==> config.mk <==
export PLATFORM = asap7
export DESIGN_NAME = bip_control
export DESIGN_NICKNAME = d
export VERILOG_FILES = /design/src/rtl/bip_pkg.sv /design/src/rtl/bip_pc.sv /design/src/rtl/bip_control.sv
export SDC_FILE = /design/constraint.sdc
export NUM_CORES = 1
export LEC_CHECK = 0
export BUFFER_PORTS_ARGS = -buffer_cell BUFx2_ASAP7_75t_R
export CORE_MARGIN = 1.5
export CORE_UTILIZATION = 33
export CORNER = BC
export DETAILED_ROUTE_END_ITERATION = 10
export HOLD_SLACK_MARGIN = 6.0
export PLACE_DENSITY = 0.57
export SLEW_MARGIN = 20
export SYNTH_ARGS = -nofsm -noshare
export SYNTH_HDL_FRONTEND = slang
export SYNTH_HIERARCHICAL = 1
export SYNTH_MINIMUM_KEEP_SIZE = 0
export SYNTH_SLANG_ARGS = --single-unit
export TNS_END_PERCENT = 20
==> constraint.sdc <==
# times in ps, capacitances in fF
create_clock -name Clk -period 194 [get_ports Clk]
set_input_delay 29.1 -clock Clk [delete_from_list [all_inputs] [get_ports Clk]]
set_output_delay 29.1 -clock Clk [all_outputs]
set_load 0.5 [all_outputs]
==> src/rtl/bip_pkg.sv <==
// Purpose: shared constants for the BIP control unit (widths, opcodes, mux codes, FSM states).
// Latency: n/a (declarations only).
// Backpressure: n/a.
package bip_pkg;

    localparam int PC_W    = 11;
    localparam int OPC_W   = 5;
    localparam int OPER_W  = 11;
    localparam int INSTR_W = OPC_W + OPER_W;

    // Opcodes, Instr[15:11]
    localparam logic [OPC_W-1:0] OPC_HLT  = 5'b00000;
    localparam logic [OPC_W-1:0] OPC_STO  = 5'b00001;
    localparam logic [OPC_W-1:0] OPC_LD   = 5'b00010;
    localparam logic [OPC_W-1:0] OPC_LDI  = 5'b00011;
    localparam logic [OPC_W-1:0] OPC_ADD  = 5'b00100;
    localparam logic [OPC_W-1:0] OPC_ADDI = 5'b00101;
    localparam logic [OPC_W-1:0] OPC_SUB  = 5'b00110;
    localparam logic [OPC_W-1:0] OPC_SUBI = 5'b00111;

    // Accumulator input mux
    localparam logic [1:0] SELA_RAM = 2'd0;
    localparam logic [1:0] SELA_IMM = 2'd1;
    localparam logic [1:0] SELA_BAU = 2'd2;

    // Add/sub B operand mux
    localparam logic SELB_RAM = 1'b0;
    localparam logic SELB_IMM = 1'b1;

    // Add/sub control
    localparam logic OP_SUB = 1'b0;
    localparam logic OP_ADD = 1'b1;

    // FSM states; code 2'd3 is unused and recovers to FETCH
    typedef enum logic [1:0] {
        ST_FETCH = 2'd0,
        ST_EXEC  = 2'd1,
        ST_HALT  = 2'd2
    } state_t;

endpackage

==> src/rtl/bip_pc.sv <==
// Purpose: program counter register, increments by one when inc_en is high, wraps silently.
// Latency: pc updates on the rising edge after inc_en; async active-low reset to 0.
// Backpressure: none; inc_en low holds the value.
// Ports: clk, rst_n, inc_en in; pc out (PC_W).
module bip_pc
    import bip_pkg::*;
(
    input  logic            clk,
    input  logic            rst_n,
    input  logic            inc_en,
    output logic [PC_W-1:0] pc
);

    logic [PC_W-1:0] pc_q;
    logic [PC_W-1:0] pc_d;

    // Natural PC_W-bit overflow gives the wrap from all-ones to 0
    always_comb begin
        pc_d = pc_q;
        if (inc_en) begin
            pc_d = pc_q + 1'b1;
        end
    end

    always_ff @(posedge clk or negedge rst_n) begin
        if (!rst_n) begin
            pc_q <= '0;
        end else begin
            pc_q <= pc_d;
        end
    end

    assign pc = pc_q;

endmodule

==> src/rtl/bip_control.sv <==
// Purpose: BIP multi-cycle control unit: FETCH latches Instr into IR and bumps PC, EXEC decodes IR into datapath controls.
// Latency: enables assert in the cycle after Instr is sampled; CPI 2; HLT parks in HALT until reset.
// Backpressure: none; program memory must present Instr during FETCH.
// Ports: Clk, Rst_n, Instr in; PC, Operand, SelA, SelB, WrAcc, Op, WrRam, RdRam, Halted out.
module bip_control
    import bip_pkg::*;
(
    input  logic               Clk,
    input  logic               Rst_n,
    input  logic [INSTR_W-1:0] Instr,
    output logic [PC_W-1:0]    PC,
    output logic [OPER_W-1:0]  Operand,
    output logic [1:0]         SelA,
    output logic               SelB,
    output logic               WrAcc,
    output logic               Op,
    output logic               WrRam,
    output logic               RdRam,
    output logic               Halted
);

    state_t             state_q;
    state_t             state_d;
    logic [INSTR_W-1:0] ir_q;
    logic [INSTR_W-1:0] ir_d;
    logic [OPC_W-1:0]   opcode;

    assign opcode  = ir_q[INSTR_W-1:OPER_W];
    assign Operand = ir_q[OPER_W-1:0];

    bip_pc u_pc (
        .clk    (Clk),
        .rst_n  (Rst_n),
        .inc_en (state_q == ST_FETCH),
        .pc     (PC)
    );

    always_comb begin
        state_d = ST_FETCH;
        ir_d    = ir_q;
        case (state_q)
            ST_FETCH: begin
                ir_d    = Instr;
                state_d = ST_EXEC;
            end
            ST_EXEC:  state_d = (opcode == OPC_HLT) ? ST_HALT : ST_FETCH;
            ST_HALT:  state_d = ST_HALT;
            default:  state_d = ST_FETCH;
        endcase
    end

    always_ff @(posedge Clk or negedge Rst_n) begin
        if (!Rst_n) begin
            state_q <= ST_FETCH;
            ir_q    <= '0;
        end else begin
            state_q <= state_d;
            ir_q    <= ir_d;
        end
    end

    // Decode depends only on flops that reset asynchronously, so every
    // enable drops the moment Rst_n falls, even mid-EXEC.
    always_comb begin
        SelA  = SELA_RAM;
        SelB  = SELB_RAM;
        Op    = OP_SUB;
        WrAcc = 1'b0;
        WrRam = 1'b0;
        RdRam = 1'b0;
        if (state_q == ST_EXEC) begin
            case (opcode)
                OPC_STO:  WrRam = 1'b1;
                OPC_LD:   begin RdRam = 1'b1; SelA = SELA_RAM; WrAcc = 1'b1; end
                OPC_LDI:  begin SelA = SELA_IMM; WrAcc = 1'b1; end
                OPC_ADD:  begin RdRam = 1'b1; SelB = SELB_RAM; Op = OP_ADD; SelA = SELA_BAU; WrAcc = 1'b1; end
                OPC_ADDI: begin SelB = SELB_IMM; Op = OP_ADD; SelA = SELA_BAU; WrAcc = 1'b1; end
                OPC_SUB:  begin RdRam = 1'b1; SelB = SELB_RAM; Op = OP_SUB; SelA = SELA_BAU; WrAcc = 1'b1; end
                OPC_SUBI: begin SelB = SELB_IMM; Op = OP_SUB; SelA = SELA_BAU; WrAcc = 1'b1; end
                default:  ; // HLT and undefined opcodes: no enables
            endcase
        end
    end

    assign Halted = (state_q == ST_HALT);

endmodule

# Word-level counts from Yosys, hierarchy flattened
# Index checks and enable logic that the tools add are counted.
# Widths: inputs -> output; s select.
# op_classes
add_sub_neg	1
n_reduce_logical	7
n_mux	14
n_eq_ne	9
# op_table
op	n
$eq 5x3->1 const B	4
$add 11x1->11 const B	1
$eq 5x2->1 const B	2
$mux 1	10
$pmux 2 s3	1
$reduce_or 6->1	1
$eq 5x1->1 const B	1
$logic_not 5->1	1
$mux 2	2
$pmux 2 s2	1
$reduce_or 2->1	2
$reduce_or 4->1	1
$reduce_or 3->1	1
$eq 2x1->1 const B	1
$eq 2x2->1 const B	1
$logic_not 2->1	1
# word_totals
ff_bits	29
word_cells	34
inputBits	18
output_inout_bits	30

# Depth between registers and ports, before layout
# Gate-level depths: netlist (run 1).
# depth
word_depth	4
mapped_depth	7

# Hierarchy
# Netlist (run 1), hierarchy kept.
# modules_own_cells
mod	area_each_um2	n_inst	cells_per_inst
bip_control	12.670	1	95
bip_pc	7.625	1	47

# Worst setup path after synthesis (run 1)
# No wires, ideal clock.
# synth_timing
kind	reg2reg
startpoint	register state_q[0]
endpoint	register u_pc.pc_q[10], in the netlist u_pc/pc[10]
slack_ps	-19.6
t_arrival_ps	198.4
path_buffers	1
setup_time_ps	15.2
stages_incl_launch_ff	8
path_cell_list	DFFASRHQNx1 NAND2x1 INVx2 INVx2 OR5x1 BUFx3 OR5x1 XNOR2x1
# synth_via
elab_chain_cells	1
# synth_lines
item	line	rtl
start: declaration	bip_control.sv:22	state_t state_q;
start signal: assignment	bip_control.sv:57	state_q <= state_d;
$logic_not 2->1	bip_control.sv:34	.inc_en (state_q == ST_FETCH),
end signal: assignment	bip_pc.sv:29	pc_q <= pc_d;
end: declaration	bip_pc.sv:14	logic [PC_W-1:0] pc_q;
# Every way passes these cells.
# A chain may end at the register's enable or synchronous reset.

# Worst setup path after layout (run 1)
# layout_timing
startpoint	register state_q[1]
endpoint	output port SelA[0]
# layout_via
elab_chain_cells	2
# layout_lines
item	line	rtl
$eq 2x1->1	bip_control.sv:71	if (state_q == ST_EXEC) begin
$mux 2	bip_control.sv:71	
end: declaration	bip_control.sv:13	output logic [1:0] SelA,
# Every way passes these cells.

==> metrics.csv, run 1 <==
metric,value,unit
ANT cells,0,
"Reg clk slew, reported paths",19,ps
sequential fraction of design power,37.9,%
Pint,0.000731,W
DP Area,25.8,um2
combinational power share,50.8,%
Post-Layout Inst Area,26.9,um2
total CTS buffers,5,
# DRC,0,
post-place setup slack,12.5,ps
GRT overflow,0,
total track usage,4.34,%
GP Congestion,0.502,
Synth Area per Inst,0.143,um2
failing checks,negative setup slack,
Net Sw Power,0.000395,W
DP Wirelength,314,um
RSZ-0062 raised after global routing,yes,
slew margin rel.,70.5,%
library cells used by synthesis,22,
"Req. time, crit path",165,ps
wire length on M4,46,um
CP Max Fanout,8,
worst setup margin,-3.64,ps
critical path startpoint category,register,
Fill cells,350,
"Warnings, synthesis",33,
TritonCTS clock tree,done,
clk sink count,29,
global-route wire length before repair,651,um
Worst Skew,2.72,ps
post-synthesis sequential area ratio,54.2,%
pwr/cell area,42000,nW/um2
Tmin final,198,ps
Total Wirelength,409,um
CTS Buffer Depth,2,
Worst-Skew Late Latency,35,ps
Post-synth top cells,"29 x DFFASRHQNx1, 28 x INVx1, 16 x AND3x1, 15 x AO21x1, 13 x BUFx2",
Initial Util,34.3,%
final hold violation count,0,
Syn-to-layout area delta,32.3,%
register area,11.0,um2
Crit. End Element,output port,
footprint of the multi-input gates,6.77,um2
Worst Tran Pin Value,94.4,ps
max-cap violations,0,
largest area contributor in the netlist,DFFASRHQNx1,
Final Instance Count excl. Fillers,274,
Crit path arrival time,169,ps
PortBufs,47,
vias,1388,
critical path type,register to output port,
H-tree depth,2,
vias per cell,5.07,
max-slew violations,0,
Final Cycle Share,102,%
wl on M2,164,um
wire per inst,1.49,um
clock power share,11.2,%
Cells after Synth,142,
DRT antenna net count,0,
top-count cell post-synth,DFFASRHQNx1,
Die ar.,118,um2
vias in the first global route,1307,
DR iter-0 viols,12,
largest net degree at the start of global routing,30,
status,finished with violations,
Net Sw Frac,35.1,%
FMAX,5060,MHz
Die Width,10.8,um
top-area cell type share of the netlist area,54.2,%
first-pass iteration count of the detailed router,2,
Synth area leaders,"DFFASRHQNx1 54%, AND3x1 6.9%, AO21x1 6.5%",
core box area,59.2,um2
placed insts,261,
register bit count reported by yosys,29,
Leak Pwr,12.7,nW
IO Count,48,
DR WL M3,183,um
# rows,28,
ys async rst share,100,%
ys flop type,DFFASRHQNx1,
cell area after synthesis,20.3,um2
Worst VDD drop,6.76,mV
Hold Crit Class,input pin to register,
Clock Root Buffer,BUFx2,
share of cells above drive strength 1,40.4,%
final setup vio count,1,
Layout Nets,235,
Die Ht,10.8,um
-- power by group through the flow --
stage                     registers, W  clock network [W]  logic (W)
after detailed placement      0.000434                  0   0.000560
after floorplan               0.000432                  0   0.000439
after CTS                     0.000428           0.000130   0.000581
after global routing          0.000434           0.000137   0.000608
final                         0.000428           0.000126   0.000573
after global placement        0.000433                  0   0.000558
-- registers in the layout, summed over array words and instances, names as in the netlist --
name,count
ir_q,16
u_pc/pc,11
state_q,2
-- cells in the final DEF, fill, tap and decap left out, types with 3 or more instances in the layout --
cell         instances
XNOR2x2              5
XNOR2x1              3
AND3x1              16
AND2x2               6
AO21x1              15
OR2x2                3
INVx1               28
BUFx2               55
DFFASRHQNx1         29
TIEHIx1             29
BUFx3                8
-- path summary, 6_finish.rpt --
| check | from | to | slack, ps | depth (start not counted) |
|---|---|---|---|---|
| hold reg to reg | u_pc/pc[10]$_DFFE_PN0P_ | u_pc/pc[10]$_DFFE_PN0P_ | 42 | 2 |
| max in group asynchronous | Rst_n | ir_q[7]$_DFFE_PN0P_ | 156 | 2 |
| min in group asynchronous | Rst_n | u_pc/pc[2]$_DFFE_PN0P_ | 19 | 2 |
| setup / recovery | state_q[1]$_DFF_PN0_ | SelA[0] | -4 | 4 |
| hold / removal | Instr[7] | ir_q[7]$_DFFE_PN0P_ | 14 | 3 |
| setup reg to reg | state_q[1]$_DFF_PN0_ | u_pc/pc[8]$_DFFE_PN0P_ | 2 | 7 |
-- logic make-up after synthesis --
kind of cell | Yosys count | share of synthesized area, %
AOI/OAI and AO/OA | 20 | 9.20
buffers and inverters | 45 | 12.1
xor gates and xnor gates | 8 | 6.54
other | 2 | 0.431
and+or+nand+nor | 38 | 17.5
DFF | 29 | 54.2
-- per-stage QoR --
| step | power (W) | util, % | hold WS (ps) | TNS, ps |
|---|---|---|---|---|
| CTS | 0.00114 | 45.2 | 6.65 | -9.43 |
| global route | 0.00118 | 45.4 | 10.6 | -26.7 |
| floorplan | 0.000871 | - | 12.2 | -38.0 |
| global placement | 0.000992 | 43.5 | 41.8 | 0 |
| detailed placement | 0.000994 | 43.5 | 42.2 | 0 |
| finish | 0.00113 | 45.4 | 13.7 | -3.64 |
-- what timing repair did --
action	in CTS	in global routing
setup endpoints to repair	7	9
setup buffers	2	0
gates resized for setup	6	0
hold buffers	2	1
hold endpoints to repair	2	3
pin swaps	2	3
-- cell type report --
cell class	instances	area share, %
tie cells	29	4.72
clock buffers	8	2.17
repair buffers	56	15.9
well taps	56	6.08
multi-input cells	66	25.2
flip-flops and latches	29	40.9
inverters	30	4.99
-- worst max-delay path: stages (launching register included) --
cell and delay [ps]:
DFFASRHQNx1 47, BUFx6f 15, AND4x2 32, AND4x2 27
BUFx3 12
-- metal layers --
metal | vias to the layer above | track usage [%] | part of all wire, %
M7 | - | 0 | 0
M3 | 79 | 7.60 | 45
M6 | 0 | 0 | 0
M2 | 736 | 9.59 | 40
M4 | 26 | 2.83 | 11
M1 | 547 | - | -
M5 | 0 | 1.44 | 3.4
Note: power is estimated with default switching activity, not from simulation.
==> inputs of run 2 (changes only) <==
--- a/config.mk
+++ b/config.mk
@@ -7,3 +7,2 @@
 export LEC_CHECK = 0
-export BUFFER_PORTS_ARGS = -buffer_cell BUFx2_ASAP7_75t_R
 export CORE_MARGIN = 1.5
@@ -12,4 +11,5 @@
 export DETAILED_ROUTE_END_ITERATION = 10
+export DONT_BUFFER_PORTS = 1
 export HOLD_SLACK_MARGIN = 6.0
-export PLACE_DENSITY = 0.57
+export PLACE_DENSITY = 0.5
 export SLEW_MARGIN = 20
==> constraint.sdc (replaced) <==
# times in ps, capacitances in fF
create_clock -name Clk -period 194 [get_ports Clk]
set_input_delay 9.7 -clock Clk [delete_from_list [all_inputs] [get_ports Clk]]
set_output_delay 9.7 -clock Clk [all_outputs]
set_load 0.5 [all_outputs]
==> run 2 against run 1 <==
Against the previous run:
- largest power group unchanged
- sequential power about the same
- the flow now finishes without violations
- highest routed layer unchanged
- critical endpoint unchanged
- via count increased by 4.5%
- utilization increased by 0.49 points
- non-clock buffer count unchanged
- routed wire length rose by 5.6%
==> metrics.csv, run 2 (synthesis results as in run 1) <==
metric,value,unit
status,"finished, final reports clean",
clk sink count,29,
Crit. End Element,output port,
GRT overflow,0,
H-tree depth,2,
IO Count,48,
crit-path cells,BUFx3 > AND4x2 > AND4x2,
Worst-Skew Late Latency,36,ps
max-cap violations,0,
"Core Util, Final",45.9,%
largest reg by FF count,ir_q,
global-route wire length before repair,693,um
Tmin final,185,ps
slew margin rel.,70.8,%
DP Wirelength,304,um
Pint,0.000817,W
RSZ-0062 raised after global routing,no,
Layout Nets,235,
final setup vio count,0,
first-pass iteration count of the detailed router,2,
placed insts,214,
DR iter-0 viols,25,
max FFs per register,16,
"commonest non-fill, non-tap cells in the layout","56 x BUFx2, 29 x DFFASRHQNx1, 29 x TIEHIx1, 28 x INVx1, 16 x AND3x1",
register area,11.0,um2
vias per cell,5.30,
# rows,28,
total CTS buffers,5,
Reg2Reg Depth,6,
Net Sw Frac,33.6,%
GP Congestion,0.516,
Crit path arrival time,175,ps
Die Ht,10.8,um
critical path startpoint category,register,
Clock Root Buffer,BUFx2,
Final Instance Count excl. Fillers,274,
DRT antenna net count,0,
Die Width,10.8,um
# DRC,0,
Leak Pwr,12.5,nW
Fill cells,312,
WP buf/inv,1,
Total Wirelength,432,um
clock power share,15.7,%
sequential fraction of design power,34.6,%
core box area,59.2,um2
FMAX,5410,MHz
Hold Crit Class,input pin to register,
share of cells above drive strength 1,39.9,%
slowest CP cell,DFFASRHQNx1,
largest net degree at the start of global routing,30,
CP Max Fanout,14,
critical path type,register to output port,
max-slew violations,0,
vias in the first global route,1428,
CTS Buffer Depth,2,
"commonest non-fill, non-tap cell in the layout",BUFx2,
Syn-to-layout area delta,33.8,%
Top delay family on crit path,simple AND/OR/NAND/NOR gates,
PortBufs,0,
Net Sw Power,0.000414,W
Tot Pwr,0.00123,W
Initial Util,34.3,%
wire per inst,1.58,um
Final Cycle Share,95.3,%
total track usage,4.60,%
"Req. time, crit path",184,ps
Levels on crit path,3,
Worst VDD drop,6.03,mV
final hold violation count,0,
crit-path most repeated cell,AND4x2,
"Reg clk slew, reported paths",21,ps
vias,1451,
ANT cells,0,
hold path cells,4,
pwr/cell area,45400,nW/um2
footprint of the multi-input gates,6.75,um2
combinational power share,49.8,%
TritonCTS clock tree,done,
Max stage delay on crit path,46,ps
Worst Tran Pin Value,93.4,ps
Worst Skew,2.58,ps
Die ar.,118,um2
-- run 2: repair_timing --
| action | in CTS | in global routing |
|---|---|---|
| resized for setup | 0 | 2 |
| endpoints found under the setup margin | 0 | 1 |
| hold buffers | 49 | 2 |
| hold endpoints to repair | 45 | 2 |
| setup buffers | 0 | 1 |
-- run 2: tightest hold or removal path: stages --
cell    delay, ps
BUFx2          10
BUFx2          12
AO21x1         13
BUFx2          12
-- run 2: through the flow --
step                      hold slack [ps]  cell area, um2  setup TNS [ps]  setup slack [ps]
after floorplan                     -7.20            21.5           -38.0             -9.30
after global placement              -6.40            22.3               0              18.9
after detailed placement            -6.21            22.3               0              17.0
after CTS                            6.43            26.9               0             0.889
after global routing                 6.50            27.1               0              1.39
final                                7.94            27.1               0              9.07
-- run 2: layer usage --
layer	wire length, um	part of all wire [%]	GRT usage (%)	vias to the layer above
M7	0	0	0	-
M6	0	0	0	0
M5	33	7.6	2.33	0
M4	39	9.0	2.06	36
M3	220	51	9.82	84
M2	140	32	8.21	782
M1	-	-	-	549
-- run 2: cell type report --
class / instances / share of cell area (%)
Multi-Input combinational cell: 66 / 24.9
Sequential cell: 29 / 40.5
Tap cell: 56 / 6.02
Clock buffer: 8 / 3.49
Timing Repair Buffer: 56 / 15.5
Inverter: 30 / 4.94
Tie cell: 29 / 4.67
-- run 2: worst paths after layout --
check,end,slack (ps),startpoint
max in group asynchronous,ir_q[14]$_DFFE_PN0P_,164,Rst_n
min in group asynchronous,u_pc/pc[4]$_DFFE_PN0P_,10,Rst_n
worst max register to register,u_pc/pc[8]$_DFFE_PN0P_,10,state_q[0]$_DFF_PN0_
worst min register to register,u_pc/pc[10]$_DFFE_PN0P_,43,u_pc/pc[10]$_DFFE_PN0P_
worst min-delay path,ir_q[15]$_DFFE_PN0P_,8,Instr[15]
worst max-delay path,SelA[0],9,state_q[1]$_DFF_PN0_
-- run 2: power by group through the flow --
stage / sequential, W / combinational [W] / clock [W]
floorplan: 0.000432 / 0.000439 / 0
global placement: 0.000431 / 0.000460 / 0
detailed placement: 0.000431 / 0.000464 / 0
CTS: 0.000424 / 0.000607 / 0.000196
global route: 0.000431 / 0.000649 / 0.000202
finish: 0.000426 / 0.000613 / 0.000193
==> inputs of run 3 (changes only) <==
- CTS_BUF_LIST: unset -> BUFx2_ASAP7_75t_R
- PLACE_DENSITY: 0.5 -> 0.51
- TNS_END_PERCENT: 20 -> unset
==> run 3 against run 2 <==
Against the previous run:
- hold slack gained 0.32 ps
- sequential power about the same
- register-to-register slack about the same
==> metrics.csv, run 3 (synthesis results as in run 1) <==
metric,value,unit
Worst VDD drop,6.72,mV
Worst-Skew Late Latency,35,ps
H-tree depth,2,
# rows,28,
Worst Tran Pin Value,94.5,ps
Final Cycle Share,96.3,%
RSZ-0062 raised after global routing,no,
Tot Pwr,0.00112,W
GP Congestion,0.521,
vias in the first global route,1363,
Fill cells,303,
hold slack final,8.26,ps
status,"finished, final reports clean",
Hold Crit Class,input pin to register,
Die Width,10.8,um
Clock Root Buffer,BUFx2,
vias per cell,5.41,
Crit path arrival time,177,ps
FMAX,5360,MHz
Syn-to-layout area delta,30.3,%
CP Max Fanout,15,
total CTS buffers,5,
global-route wire length before repair,669,um
# DRC,0,
slew margin rel.,70.5,%
placed insts,214,
Layout Nets,231,
critical path type,register to output port,
DP Area,22.4,um2
"Core Util, Final",44.7,%
first-pass iteration count of the detailed router,2,
Initial Util,34.3,%
Leak Pwr,12.0,nW
final setup vio count,0,
Crit. End Element,output port,
hold path cells,4,
max-cap violations,0,
wire per inst,1.63,um
DRT antenna net count,0,
total track usage,4.47,%
core box area,59.2,um2
"commonest non-fill, non-tap cells in the layout","54 x BUFx2, 29 x DFFASRHQNx1, 29 x TIEHIx1, 28 x INVx1, 16 x AND3x1",
vias,1454,
"commonest non-fill, non-tap cell in the layout",BUFx2,
Die Ht,10.8,um
TritonCTS clock tree,done,
GRT overflow,0,
Worst Skew,2.49,ps
final hold violation count,0,
clk sink count,29,
"Reg clk slew, reported paths",19,ps
DR iter-0 viols,34,
CTS Buffer Depth,2,
post-CTS setup buffer count,0,
Die ar.,118,um2
largest reg by FF count,ir_q,
largest net degree at the start of global routing,30,
share of cells above drive strength 1,38.5,%
Reg2Reg Depth,6,
max FFs per register,16,
Total Wirelength,439,um
Tmin final,187,ps
critical path startpoint category,register,
DP Wirelength,303,um
PortBufs,0,
"Req. time, crit path",184,ps
Post-Layout Inst Area,26.4,um2
max-slew violations,0,
IO Count,48,
pwr/cell area,42200,nW/um2
Final Instance Count excl. Fillers,269,
ANT cells,0,
==> run 3: cell types whose count changed in the layout (fill, tap and decap cells not counted) <==
| cell | before | now |
|---|---|---|
| AND2x4 | 0 | 1 |
| BUFx8 | 2 | 0 |
| BUFx12 | 1 | 0 |
| BUFx2 | 56 | 54 |
| BUFx3 | 4 | 3 |
| AND2x2 | 6 | 5 |
| INVx2 | 2 | 3 |
==> run 3: worst max-delay path, stage by stage, from the launching register on <==
cell	delay (ps)
DFFASRHQNx1	49
BUFx6f	21
INVx1	7
AND4x2	34
AND4x2	27
==> run 3: path summary, 6_finish.rpt <==
check | from | to | slack [ps]
setup / recovery | state_q[0]$_DFF_PN0_ | SelA[0] | 7
hold / removal | Instr[4] | ir_q[4]$_DFFE_PN0P_ | 8
setup reg to reg | state_q[0]$_DFF_PN0_ | u_pc/pc[6]$_DFFE_PN0P_ | 9
hold reg to reg | u_pc/pc[10]$_DFFE_PN0P_ | u_pc/pc[10]$_DFFE_PN0P_ | 42
max in group asynchronous | Rst_n | ir_q[3]$_DFFE_PN0P_ | 163
min in group asynchronous | Rst_n | u_pc/pc[3]$_DFFE_PN0P_ | 8
==> run 3: routing by layer <==
layer	up-vias	GRT usage [%]	routed length, um
M6	0	0	0
M3	77	8.67	213
M1	540	-	-
M5	0	1.58	21
M4	25	2.76	42
M2	812	8.92	162
M7	-	0	0
==> run 3: stage by stage <==
step | TNS [ps] | setup WS (ps)
final | 0 | 7.27
after global routing | 0 | 0.761
after CTS | 0 | 2.03
after detailed placement | 0 | 15.1
after global placement | 0 | 18.2
after floorplan | -37.5 | -9.30
==> run 3: power breakdown <==
part | switching [W] | internal [W]
sequential | 0.0000639 | 0.000362
clock | 0.0000736 | 0.0000429
combinational | 0.000267 | 0.000307
==> run 3: area by class of cell <==
class | count | area (um2) | area share [%]
flip-flops and latches | 29 | 11.0 | 41.6
multi-input cells | 66 | 6.81 | 25.7
repair buffers | 52 | 3.91 | 14.8
well taps | 56 | 1.63 | 6.17
inverters | 30 | 1.34 | 5.07
tie cells | 29 | 1.27 | 4.80
clock buffers | 6 | 0.437 | 1.65
clock inverters | 1 | 0.0583 | 0.221
==> run 3: what timing repair did <==
item	CTS	global route
hold buffers	42	6
endpoints found under the setup margin	0	1
endpoints found under the hold margin	45	6
resized for setup	0	2
